--- src/rtl/apb_master_bridge_if.sv ---
// Command, response and APB bus signals of the APB initiator bridge.
// The master modport is the bridge's view; the slave modport is the environment's view.
interface apb_master_bridge_if #(
    parameter int unsigned ADDR_WIDTH = 32,
    parameter int unsigned DATA_WIDTH = 32
);
    logic                  cmd_valid;
    logic                  cmd_ready;
    logic                  cmd_write;
    logic [ADDR_WIDTH-1:0] cmd_addr;
    logic [DATA_WIDTH-1:0] cmd_wdata;
    logic                  rsp_valid;
    logic                  rsp_ready;
    logic [DATA_WIDTH-1:0] rsp_rdata;
    logic                  rsp_err;
    logic [ADDR_WIDTH-1:0] PADDR;
    logic                  PWRITE;
    logic                  PSEL;
    logic                  PENABLE;
    logic [DATA_WIDTH-1:0] PWDATA;
    logic [DATA_WIDTH-1:0] PRDATA;
    logic                  PREADY;

    modport master (
        input  cmd_valid, cmd_write, cmd_addr, cmd_wdata, rsp_ready, PRDATA, PREADY,
        output cmd_ready, rsp_valid, rsp_rdata, rsp_err, PADDR, PWRITE, PSEL, PENABLE, PWDATA
    );

    modport slave (
        output cmd_valid, cmd_write, cmd_addr, cmd_wdata, rsp_ready, PRDATA, PREADY,
        input  cmd_ready, rsp_valid, rsp_rdata, rsp_err, PADDR, PWRITE, PSEL, PENABLE, PWDATA
    );
endinterface

--- src/rtl/apb_master_bridge.sv ---
// APB initiator: one command at a time through SETUP/ACCESS, result on the response port.
// A slave holding PREADY low for TIMEOUT_CYCLES ACCESS cycles is aborted with rsp_err.
module apb_master_bridge #(
    parameter int unsigned ADDR_WIDTH     = 32,
    parameter int unsigned DATA_WIDTH     = 32,
    parameter int unsigned TIMEOUT_CYCLES = 16
) (
    input logic                 PCLK,
    input logic                 PRESETn,
    apb_master_bridge_if.master bus
);
    localparam int unsigned CNT_WIDTH = (TIMEOUT_CYCLES != 0) ? $clog2(TIMEOUT_CYCLES + 1) : 1;
    localparam bit TIMEOUT_EN = (TIMEOUT_CYCLES != 0);
    localparam logic [CNT_WIDTH-1:0] CNT_LAST = CNT_WIDTH'(TIMEOUT_EN ? TIMEOUT_CYCLES - 1 : 0);

    typedef enum logic [1:0] {IDLE, SETUP, ACCESS} state_t;

    state_t                state_q, state_d;
    logic [ADDR_WIDTH-1:0] paddr_q, paddr_d;
    logic                  pwrite_q, pwrite_d;
    logic                  psel_q, psel_d;
    logic                  penable_q, penable_d;
    logic [DATA_WIDTH-1:0] pwdata_q, pwdata_d;
    logic                  rsp_valid_q, rsp_valid_d;
    logic [DATA_WIDTH-1:0] rsp_rdata_q, rsp_rdata_d;
    logic                  rsp_err_q, rsp_err_d;
    logic [CNT_WIDTH-1:0]  cnt_q, cnt_d;
    logic                  cmd_ready;

    // Held low while reset is asserted, otherwise purely from registered state.
    assign cmd_ready = PRESETn && (state_q == IDLE) && !rsp_valid_q;

    always_comb begin
        state_d     = state_q;
        paddr_d     = paddr_q;
        pwrite_d    = pwrite_q;
        psel_d      = psel_q;
        penable_d   = penable_q;
        pwdata_d    = pwdata_q;
        rsp_valid_d = rsp_valid_q;
        rsp_rdata_d = rsp_rdata_q;
        rsp_err_d   = rsp_err_q;
        cnt_d       = cnt_q;

        if (rsp_valid_q && bus.rsp_ready) begin
            rsp_valid_d = 1'b0;
        end

        case (state_q)
            IDLE: begin
                if (bus.cmd_valid && cmd_ready) begin
                    state_d   = SETUP;
                    psel_d    = 1'b1;
                    penable_d = 1'b0;
                    paddr_d   = bus.cmd_addr;
                    pwrite_d  = bus.cmd_write;
                    pwdata_d  = bus.cmd_write ? bus.cmd_wdata : '0;
                end
            end
            SETUP: begin
                state_d   = ACCESS;
                penable_d = 1'b1;
                cnt_d     = '0;
            end
            ACCESS: begin
                // PREADY is tested first so it wins on the edge the timeout would fire.
                if (bus.PREADY) begin
                    state_d     = IDLE;
                    psel_d      = 1'b0;
                    penable_d   = 1'b0;
                    rsp_valid_d = 1'b1;
                    rsp_err_d   = 1'b0;
                    rsp_rdata_d = pwrite_q ? '0 : bus.PRDATA;
                end else if (TIMEOUT_EN && (cnt_q == CNT_LAST)) begin
                    state_d     = IDLE;
                    psel_d      = 1'b0;
                    penable_d   = 1'b0;
                    rsp_valid_d = 1'b1;
                    rsp_err_d   = 1'b1;
                    rsp_rdata_d = '0;
                end else begin
                    cnt_d = cnt_q + CNT_WIDTH'(1);
                end
            end
            default: begin
                state_d   = IDLE;
                psel_d    = 1'b0;
                penable_d = 1'b0;
            end
        endcase
    end

    always_ff @(posedge PCLK or negedge PRESETn) begin
        if (!PRESETn) begin
            state_q     <= IDLE;
            paddr_q     <= '0;
            pwrite_q    <= 1'b0;
            psel_q      <= 1'b0;
            penable_q   <= 1'b0;
            pwdata_q    <= '0;
            rsp_valid_q <= 1'b0;
            rsp_rdata_q <= '0;
            rsp_err_q   <= 1'b0;
            cnt_q       <= '0;
        end else begin
            state_q     <= state_d;
            paddr_q     <= paddr_d;
            pwrite_q    <= pwrite_d;
            psel_q      <= psel_d;
            penable_q   <= penable_d;
            pwdata_q    <= pwdata_d;
            rsp_valid_q <= rsp_valid_d;
            rsp_rdata_q <= rsp_rdata_d;
            rsp_err_q   <= rsp_err_d;
            cnt_q       <= cnt_d;
        end
    end

    assign bus.cmd_ready = cmd_ready;
    assign bus.rsp_valid = rsp_valid_q;
    assign bus.rsp_rdata = rsp_rdata_q;
    assign bus.rsp_err   = rsp_err_q;
    assign bus.PADDR     = paddr_q;
    assign bus.PWRITE    = pwrite_q;
    assign bus.PSEL      = psel_q;
    assign bus.PENABLE   = penable_q;
    assign bus.PWDATA    = pwdata_q;
endmodule

--- src/flat_wrapper.sv ---
// flat-port wrapper written by rule: the top's interface ports become plain ports
module apb_master_bridge_flat 
#(
    parameter int unsigned ADDR_WIDTH     = 32,
    parameter int unsigned DATA_WIDTH     = 32,
    parameter int unsigned TIMEOUT_CYCLES = 16
)
  (PCLK, PRESETn, bus_cmd_valid, bus_cmd_write, bus_cmd_addr, bus_cmd_wdata, bus_rsp_ready, bus_PRDATA, bus_PREADY, bus_cmd_ready, bus_rsp_valid, bus_rsp_rdata, bus_rsp_err, bus_PADDR, bus_PWRITE, bus_PSEL, bus_PENABLE, bus_PWDATA);
  apb_master_bridge_if #(.ADDR_WIDTH(ADDR_WIDTH), .DATA_WIDTH(DATA_WIDTH)) bus_i ();
  input logic PCLK;
  input logic PRESETn;
  input wire logic [$bits(bus_i.cmd_valid)-1:0] bus_cmd_valid;
  input wire logic [$bits(bus_i.cmd_write)-1:0] bus_cmd_write;
  input wire logic [$bits(bus_i.cmd_addr)-1:0] bus_cmd_addr;
  input wire logic [$bits(bus_i.cmd_wdata)-1:0] bus_cmd_wdata;
  input wire logic [$bits(bus_i.rsp_ready)-1:0] bus_rsp_ready;
  input wire logic [$bits(bus_i.PRDATA)-1:0] bus_PRDATA;
  input wire logic [$bits(bus_i.PREADY)-1:0] bus_PREADY;
  output wire logic [$bits(bus_i.cmd_ready)-1:0] bus_cmd_ready;
  output wire logic [$bits(bus_i.rsp_valid)-1:0] bus_rsp_valid;
  output wire logic [$bits(bus_i.rsp_rdata)-1:0] bus_rsp_rdata;
  output wire logic [$bits(bus_i.rsp_err)-1:0] bus_rsp_err;
  output wire logic [$bits(bus_i.PADDR)-1:0] bus_PADDR;
  output wire logic [$bits(bus_i.PWRITE)-1:0] bus_PWRITE;
  output wire logic [$bits(bus_i.PSEL)-1:0] bus_PSEL;
  output wire logic [$bits(bus_i.PENABLE)-1:0] bus_PENABLE;
  output wire logic [$bits(bus_i.PWDATA)-1:0] bus_PWDATA;
  assign bus_i.cmd_valid = bus_cmd_valid;
  assign bus_i.cmd_write = bus_cmd_write;
  assign bus_i.cmd_addr = bus_cmd_addr;
  assign bus_i.cmd_wdata = bus_cmd_wdata;
  assign bus_i.rsp_ready = bus_rsp_ready;
  assign bus_i.PRDATA = bus_PRDATA;
  assign bus_i.PREADY = bus_PREADY;
  assign bus_cmd_ready = bus_i.cmd_ready;
  assign bus_rsp_valid = bus_i.rsp_valid;
  assign bus_rsp_rdata = bus_i.rsp_rdata;
  assign bus_rsp_err = bus_i.rsp_err;
  assign bus_PADDR = bus_i.PADDR;
  assign bus_PWRITE = bus_i.PWRITE;
  assign bus_PSEL = bus_i.PSEL;
  assign bus_PENABLE = bus_i.PENABLE;
  assign bus_PWDATA = bus_i.PWDATA;
  apb_master_bridge #(.ADDR_WIDTH(ADDR_WIDTH), .DATA_WIDTH(DATA_WIDTH), .TIMEOUT_CYCLES(TIMEOUT_CYCLES)) u_core (.PCLK(PCLK), .PRESETn(PRESETn), .bus(bus_i));
endmodule
--- config.mk ---
export PLATFORM = ihp-sg13g2
export DESIGN_NAME = apb_master_bridge_flat
export DESIGN_NICKNAME = d
export VERILOG_FILES = /design/src/rtl/apb_master_bridge_if.sv /design/src/rtl/apb_master_bridge.sv /design/src/flat_wrapper.sv
export SDC_FILE = /design/constraint.sdc
export NUM_CORES = 1
export LEC_CHECK = 0
export ABC_CLOCK_PERIOD_IN_PS = 1400
export BUFFER_PORTS_ARGS = -buffer_cell sg13g2_buf_4
export CAP_MARGIN = 10
export CORE_ASPECT_RATIO = 0.75
export CORE_MARGIN = 24
export CORE_UTILIZATION = 50
export DETAILED_ROUTE_END_ITERATION = 8
export PLACE_DENSITY = 0.81
export SETUP_SLACK_MARGIN = 0.05
export SYNTH_ARGS = -nofsm -noshare
export SYNTH_HDL_FRONTEND = slang
export SYNTH_SLANG_ARGS = --single-unit
--- constraint.sdc ---
create_clock -name PCLK -period 1.4 [get_ports PCLK]
set_clock_uncertainty 0.2 [all_clocks]
set_input_delay 0.14 -clock PCLK [delete_from_list [all_inputs] [get_ports PCLK]]
set_output_delay 0.14 -clock PCLK [all_outputs]
set_load 0.005 [all_outputs]
==> results of run 1 <==
[cell usage in the layout, fill, tap and decap left out]
master         synthesis  layout
a221oi_1               3       3
nand4_1               33      33
buf_16                 4      16
nor2b_2                1       1
nand2b_1               4       4
nor2_1                 3       3
o21ai_1               37      37
nand3b_1               1       1
dfrbpq_1             107     106
a22oi_1                3       3
nor3_2                 1       1
dfrbpq_2               0       1
nand3_1                4       4
a21oi_1                5       5
and2_1                34      34
mux2_1                65      65
inv_1                  8      13
buf_8                  5       3
and3_1                 4       4
buf_4                  4     211
nand2_1               36      36
dlygate4sd3_1          0     101
nor2_2                 1       1
buf_1                 18      54
buf_2                  1      13
nor2b_1                2       2
[metal layers]
metal,global-route usage [%],wire [µm],up-vias
Metal4,0.580,1940,2
Metal1,-,-,2169
Metal5,0,4,-
Metal3,15.1,10700,254
Metal2,32.7,16300,2442
[worst paths after layout]
check,start,to,slack [ns],cells past startpoint
max,bus_PREADY,u_core.bus.rsp_rdata[24],0.03,6
min,bus_cmd_valid,u_core.bus.PWDATA[22],0.09,4
max reg2reg,u_core.cnt_q[1],u_core.bus.rsp_rdata[24],0.03,5
min reg2reg,u_core.bus.rsp_rdata[13],u_core.bus.rsp_rdata[13],0.10,2
max in group asynchronous,PRESETn,u_core.bus.rsp_rdata[28],0.05,5
min in group asynchronous,PRESETn,u_core.bus.PADDR[7],0.41,3
[registers in the layout, indices dropped and copies added (netlist names), 2 cells and up]
register              count
u_core.state_q            2
u_core.bus.PADDR         32
u_core.cnt_q              5
u_core.bus.rsp_rdata     32
u_core.bus.PWDATA        32
[worst register-to-register path, stage delays in order, from the launching register on]
cell and delay, ns:
dfrbpq_1 0.26, nand3_1 0.16, nor3_2 0.18, buf_4 0.17, buf_2 0.15, o21ai_1 0.12
[metrics by stage]
stage	instance area (µm²)	std cells	utilization, %	setup TNS (ns)
floorplan	8560	384	-	0
global placement	11600	625	70.1	0
detailed placement	11600	625	70.1	0
CTS	14000	748	84.8	0
global route	14100	755	85.4	-0.0112
finish	14100	755	85.4	0
[power by group through the flow]
stage | registers [mW] | clock network [mW] | logic, mW
5_1_grt | 6.53 | 2.77 | 3.60
6_report | 6.45 | 2.66 | 3.38
3_5_place_dp | 6.38 | 0 | 3.00
3_3_place_gp | 6.36 | 0 | 2.92
2_1_floorplan | 6.26 | 0 | 1.02
4_1_cts | 6.37 | 2.63 | 3.21
[cell type report]
type	count	area [µm²]	share of cell area [%]
clock buffers	17	749	5.31
clock inverters	5	27.2	0.193
inverters	8	43.5	0.309
flip-flops and latches	107	5240	37.2
multi-input cells	237	2780	19.7
repair buffers	381	5270	37.3
[cells by family after synthesis]
kind of cell           synth area share [%]
flip-flops                             61.2
AO/OA/AOI/OAI                          5.34
AND/OR/NAND/NOR                        13.4
buffers and inverters                  6.31
multiplexers                           13.8
[repair_timing]
item / in CTS / in global routing
endpoints found under the setup margin: 0 / 48
resized for setup: 0 / 15
endpoints found under the hold margin: 107 / 0
setup buffers: 0 / 7
hold buffers: 101 / 0
==> impl_metrics.ini, run 1 <==
[global_route]
grt_max_degree = 17
grt_pass1_wl_um = 40700
antenna_found_initial = 0
grt_pass1_vias = 4802
grt_usage_pct = 11.6
grt_overflow = 0

[setup_path]
cpPeakStageDelay_ns = 0.36
cp.arrival_ns = 1.32
critPathCaptureType = register
path_cells = dlygate4sd3_1, buf_4, buf_1, buf_2, nand4_1, o21ai_1
crit_required_ns = 1.35
cp_max_fo = 8
cp.buffers_inverters = 4
cp_top_family = buffers and inverters
cp_slowest_cell = dlygate4sd3_1
cp-start-kind = input pin
crit_type = in2reg

[pwr]
p_sw_share_pct = 22.8
pwr-share-clk_pct = 21.3
combPwrFrac_pct = 27.0
pwr-share-seq_pct = 51.7
p_int_mw = 9.64
pwr_density_cell_mw_per_mm2 = 885
p_switching_mw = 2.85
max-vdd-ir-drop_mv = 8.17
leakage_nw = 338
fin_total_pwr_mw = 12.5

[sta]
setup_ws_ns = 0.0266
max_freq_ghz = 0.728
maxSlewHeadroom_pct = 89.1
whs_ns = 0.0851
finalSetupViolCount = 0
min_period_ns = 1.37
fanout_violations = 1
fin_crit_sh_pct = 98.1
drv_slew = 0
tightest_slew_ns = 0.274
rsz0062_at_grt = yes
finalHoldViolCount = 0

[floorplanning]
nWellTaps = 0
core_area_mm2 = 0.0165
die-area_mm2 = 0.0321
die_h_um = 161
start_util_pct = 51.8
rows = 29
io_pins = 204
dieWidth_um = 199

[logic_synthesis]
ys_ff_latch = 107
synth_cells = 384
synth_area_leaders = dfrbpq_1, mux2_1, nand4_1
yosysUniqueCellTypes = 24
synth_top_flop_cell = dfrbpq_1
synth.most_common_cell = dfrbpq_1
syn_area_per_cell_um2 = 22.3
yosysTopAreaCellShare_pct = 61.2
synth-seq-area-share_pct = 61.2
synth_common_cells = dfrbpq_1, mux2_1, o21ai_1, nand2_1, and2_1
yosys_warnings = 1
yosys.area.top_type = dfrbpq_1
synth_fp_nets = 486
syn_area_mm2 = 0.00856

[worst_hold_path]
hp-class = in2reg

[status]
status = finished, violations left
violations = max-fanout violations

[placed_design]
dpl.hpwl_um = 17900
portBuffers = 203
pre_cts_ws_ns = 0.0789
place.gp.congestion = 0.580

[cells_and_area]
area_growth_syn_to_layout_pct = 64.8
fill_cells = 432
nets = 854
diodes = 0
drive_gt1_share_pct = 32.7

[clock_network]
path_clk_slew_ns = 0.03
cts_buffers = 17
h-tree-depth = 4
clock_path_buffers = 2
root_buffer = buf_8
clock_sinks = 107
clk_latency_ns = 0.29
cts_tree = done

[routing]
ant_nets = 0
vias = 4867
drc = 0
routed_wl_um = 29000
wl_per_cell_um = 38.4
dr.pass1.iters = 4
drt_iter0_drc = 483
viasPerCell = 6.45

[run]
cap_violations = 0
No activity file was read; power rests on OpenSTA's default activity.
==> run 2: changes to the inputs <==
--- a/config.mk
+++ b/config.mk
@@ -13,6 +13,7 @@
 export CORE_UTILIZATION = 50
 export DETAILED_ROUTE_END_ITERATION = 8
 export PLACE_DENSITY = 0.81
+export REMOVE_ABC_BUFFERS = 1
 export SETUP_SLACK_MARGIN = 0.05
 export SYNTH_ARGS = -nofsm -noshare
 export SYNTH_HDL_FRONTEND = slang
==> run 2 against run 1 <==
Net effect: the flow finishes with violations (negative hold slack, max-fanout violations); setup slack gained 0.082 ns; flip-flop and latch count stayed put; maximum frequency is 6.4% higher; combinational power down 4%; non-clock buffer count fell by 3; sequential power decreased by 0.8%; critical path type is now reg2reg; largest power group unchanged.
==> impl_metrics.ini, run 2 (same netlist as run 1, synthesis figures left out) <==
[clock_network]
clock_path_buffers = 2
root_buffer = buf_8
path_clk_slew_ns = 0.03
clk_latency_ns = 0.29
cts_buffers = 17
h-tree-depth = 4
clock_sinks = 107
cts_tree = done

[sta]
finalHoldViolCount = 3
tightest_slew_ns = 0.256
drv_slew = 0
fin_crit_sh_pct = 92.2
rsz0062_at_grt = no
fanout_violations = 1
fin_setup_tns_ns = 0
min_period_ns = 1.29
setup_ws_ns = 0.109
maxSlewHeadroom_pct = 89.8
max_freq_ghz = 0.774
finalSetupViolCount = 0
whs_ns = -0.00204

[global_route]
grt_pass1_wl_um = 38100
grt_pass1_vias = 4558
grt_max_degree = 17
grt_overflow = 0
grt_usage_pct = 10.8
antenna_found_initial = 0

[pwr]
pwr-share-seq_pct = 52.2
p_int_mw = 9.62
max-vdd-ir-drop_mv = 16.8
pwr_density_cell_mw_per_mm2 = 873
p_sw_share_pct = 21.6
pwr-share-clk_pct = 21.4
leakage_nw = 332
combPwrFrac_pct = 26.5
p_switching_mw = 2.65

[routing]
routed_wl_um = 26100
drt_iter0_drc = 345
viasPerCell = 5.94
vias = 4466
dr.pass1.iters = 7
ant_nets = 0
drc = 0
wl_per_cell_um = 34.7

[setup_path]
crit_required_ns = 1.37
cp_max_fo = 8
crit_type = reg2reg
ff2ff_path_depth = 6
cp.arrival_ns = 1.26
cp-start-kind = register
critPathCaptureType = register

[cells_and_area]
layout_commonest_cell = buf_4
drive_gt1_share_pct = 31.9
area_growth_syn_to_layout_pct = 64.0
fill_cells = 478
final_cell_mix = buf_4, dfrbpq_1, dlygate4sd3_1
final_util_pct = 85.0
nets = 851
diodes = 0

[run]
cap_violations = 0

[floorplanning]
dieWidth_um = 199
rows = 29
nWellTaps = 0
io_pins = 204
core_area_mm2 = 0.0165
start_util_pct = 51.8
die_h_um = 161
die-area_mm2 = 0.0321

[placed_design]
pre_cts_ws_ns = 0.0642
portBuffers = 203
dpl.hpwl_um = 17800
place.gp.congestion = 0.598

[status]
violations = negative hold slack, max-fanout violations
status = finished, violations left

[worst_hold_path]
hp-class = in2async
## run 2: path summary, 6_finish.rpt
path | slack [ns] | to | from
setup / recovery | 0.11 | u_core.bus.rsp_rdata[22] | u_core.state_q[0]
hold / removal | -0.002 | u_core.bus.PWDATA[1] | PRESETn
setup reg to reg | 0.11 | u_core.bus.rsp_rdata[22] | u_core.state_q[0]
hold reg to reg | 0.09 | u_core.bus.rsp_err | u_core.bus.rsp_err
max in group asynchronous | 0.43 | u_core.bus.rsp_rdata[17] | PRESETn
min in group PCLK | 0.02 | u_core.bus.PWDATA[18] | bus_cmd_write
## run 2: repair_timing
action,in CTS,in global routing
resized for setup,0,8
hold buffers,100,0
endpoints found under the hold margin,99,0
setup endpoints to repair,2,39
setup buffers,0,4
pin swaps,1,1
## run 2: layout make-up
cell class | instances | area (µm²) | share of cell area (%)
multi-input cells | 237 | 2780 | 19.8
flip-flops and latches | 107 | 5240 | 37.3
repair buffers | 378 | 5200 | 37.0
clock buffers | 17 | 749 | 5.34
clock inverters | 5 | 27.2 | 0.194
inverters | 8 | 43.5 | 0.310
## run 2: worst max-delay path, cell delays in order, from the launching register on
cell and delay, ns:
dfrbpq_1 0.18, buf_2 0.11, nand2b_1 0.13, nor3_2 0.13
buf_8 0.11, buf_1 0.17, o21ai_1 0.13
## run 2: metrics by stage
| step | total power, mW | instance area (µm²) | instances |
|---|---|---|---|
| floorplan | 7.27 | 8070 | 352 |
| global placement | 9.26 | 11600 | 626 |
| detailed placement | 9.36 | 11600 | 626 |
| CTS | 12.2 | 14000 | 748 |
| global route | 12.7 | 14000 | 752 |
| finish | 12.3 | 14000 | 752 |
## run 2: layer usage
layer / vias up / track usage (%) / routed length (µm)
Metal3: 160 / 15.2 / 10600
Metal2: 2127 / 29.2 / 14400
Metal1: 2173 / - / -
Metal5: - / 0 / 28
Metal4: 6 / 0.428 / 1110
## run 2: power groups by stage
stage	registers (mW)	logic [mW]	clock network [mW]
floorplan	6.26	1.01	0
global placement	6.36	2.90	0
detailed placement	6.38	2.98	0
CTS	6.36	3.18	2.62
global route	6.50	3.49	2.76
finish	6.40	3.25	2.62
==> run 3: changes to the inputs <==
--- a/config.mk
+++ b/config.mk
@@ -6,13 +6,13 @@
 export NUM_CORES = 1
 export LEC_CHECK = 0
 export ABC_CLOCK_PERIOD_IN_PS = 1400
-export BUFFER_PORTS_ARGS = -buffer_cell sg13g2_buf_4
 export CAP_MARGIN = 10
 export CORE_ASPECT_RATIO = 0.75
 export CORE_MARGIN = 24
-export CORE_UTILIZATION = 50
+export CORE_UTILIZATION = 54
 export DETAILED_ROUTE_END_ITERATION = 8
-export PLACE_DENSITY = 0.81
+export DONT_BUFFER_PORTS = 1
+export PLACE_DENSITY = 0.72
 export REMOVE_ABC_BUFFERS = 1
 export SETUP_SLACK_MARGIN = 0.05
 export SYNTH_ARGS = -nofsm -noshare
==> run 3 against run 2 <==
Net effect: the flow still finishes with violations (negative hold slack, max-fanout violations); global-route usage down 1.9 points; non-clock buffer count down 226; first-iteration DRC count down 20%; setup slack worse by 0.039 ns; register-to-register slack worse by 0.04 ns; combinational power down 54%; routed wire length down 20%; critical path type unchanged.
==> impl_metrics.ini, run 3 (same netlist as run 1, synthesis figures left out) <==
[clock_network]
h-tree-depth = 4
clk_latency_ns = 0.29
root_buffer = buf_8
clock_sinks = 107
clock_path_buffers = 2
cts_tree = done
cts_buffers = 17
path_clk_slew_ns = 0.03

[routing]
routed_wl_um = 20900
route.metal4.wl_um = 789
wl_metal3_um = 8100
viasPerCell = 6.78
drc = 0
drt_iter0_drc = 275
dr.pass1.iters = 4
ant_nets = 0
vias = 3565
drt-metal2-wl_um = 12000
routed.top_layer = Metal4
wl_per_cell_um = 39.7

[setup_path]
reg2reg_from = u_core.cnt_q[0]
crit_type = reg2reg
cp.arrival_ns = 1.28
cp_top_family = buffers and inverters
cp.buffers_inverters = 1
reg2reg_slack_ns = 0.07
path_depth = 4
ff2ff_path_depth = 4
r2r_end = u_core.cnt_q[2]
critPathCaptureType = register
cp_max_fo = 6
cpPeakStageDelay_ns = 0.41
setup.worst_path.start = u_core.cnt_q[0]
cp_slowest_cell = dlygate4sd3_1
path_cells = nor2b_1, dlygate4sd3_1, nand3_1, a221oi_1
crit_required_ns = 1.35
cp-start-kind = register

[floorplanning]
dieWidth_um = 193
core_area_mm2 = 0.0153
nWellTaps = 0
io_pins = 204
die-area_mm2 = 0.0304
rows = 28
die_h_um = 157
start_util_pct = 55.8

[placed_design]
dpl.hpwl_um = 14000
portBuffers = 0
dp.cells = 393
dpl-instance-area_mm2 = 0.00854
pre_cts_ws_ns = 0.0760
place.gp.congestion = 0.556

[cells_and_area]
instances_no_fill = 526
fill_cells = 563
layout_commonest_cell = dfrbpq_1
final_util_pct = 72.6
seq_area_mm2 = 0.00524
drive_gt1_share_pct = 9.13
diodes = 0
final_cell_mix = dfrbpq_1, dlygate4sd3_1, mux2_1
nets = 625
multiInputGateArea_mm2 = 0.00278
fin_area_mm2 = 0.0111
area_growth_syn_to_layout_pct = 30.0

[sta]
tightest_slew_ns = 0.187
drv_slew = 0
rsz0062_at_grt = yes
min_period_ns = 1.33
finalSetupViolCount = 0
whs_ns = -0.246
finalHoldViolCount = 143
fin_crit_sh_pct = 95.0
fanout_violations = 1
maxSlewHeadroom_pct = 92.6
setup_ws_ns = 0.0697
max_freq_ghz = 0.752

[global_route]
grt_pass1_vias = 3552
grt_pass1_wl_um = 29400
antenna_found_initial = 0
grt_usage_pct = 8.89
grt_max_degree = 110
grt_overflow = 0

[pwr]
pwr_density_cell_mw_per_mm2 = 957
max-vdd-ir-drop_mv = 12.5
leakage_nw = 387

[worst_hold_path]
hp-class = in2async

[status]
violations = negative hold slack, max-fanout violations
status = finished, violations left

[run]
cap_violations = 0
-- run 3: metrics by stage --
step / setup TNS (ns) / power, mW
2_1_floorplan: -165.64 / 7.27
3_3_place_gp: 0 / 7.78
3_5_place_dp: 0 / 7.83
4_1_cts: 0 / 10.6
5_1_grt: 0 / 11.1
6_report: 0 / 10.7
-- run 3: worst max path at each step --
stage / slack [ns] / endpoint
2_1_floorplan: -2.42 / u_core.bus.PADDR[0]
6_report: 0.07 / u_core.cnt_q[2]
4_1_cts: 0.05 / u_core.cnt_q[2]
3_5_place_dp: 0.08 / u_core.bus.PADDR[11]
5_1_grt: 0.0004 / u_core.cnt_q[2]
3_3_place_gp: 0.10 / u_core.bus.rsp_rdata[29]
-- run 3: cell type report --
class | count | area share, %
clock buffers | 17 | 6.73
clock inverters | 5 | 0.244
inverters | 8 | 0.391
multi-input cells | 237 | 25.0
flip-flops and latches | 107 | 47.1
repair buffers | 152 | 20.6
-- run 3: layer usage --
metal | global-route usage (%) | up-vias
Metal5 | 0 | -
Metal4 | 0 | 0
Metal3 | 12.2 | 127
Metal2 | 25.0 | 1721
Metal1 | - | 1717
-- run 3: power breakdown --
group / total [mW] / internal [mW] / switching, mW
Sequential: 6.60 / 5.86 / 0.743
Clock: 2.58 / 1.72 / 0.862
Combinational: 1.48 / 0.895 / 0.580
-- run 3: what timing repair did --
| item | CTS | global route |
|---|---|---|
| hold buffers | 101 | 1 |
| gates resized for setup | 0 | 12 |
| endpoints found under the setup margin | 0 | 74 |
| setup buffers | 0 | 3 |
| endpoints found under the hold margin | 214 | 106 |
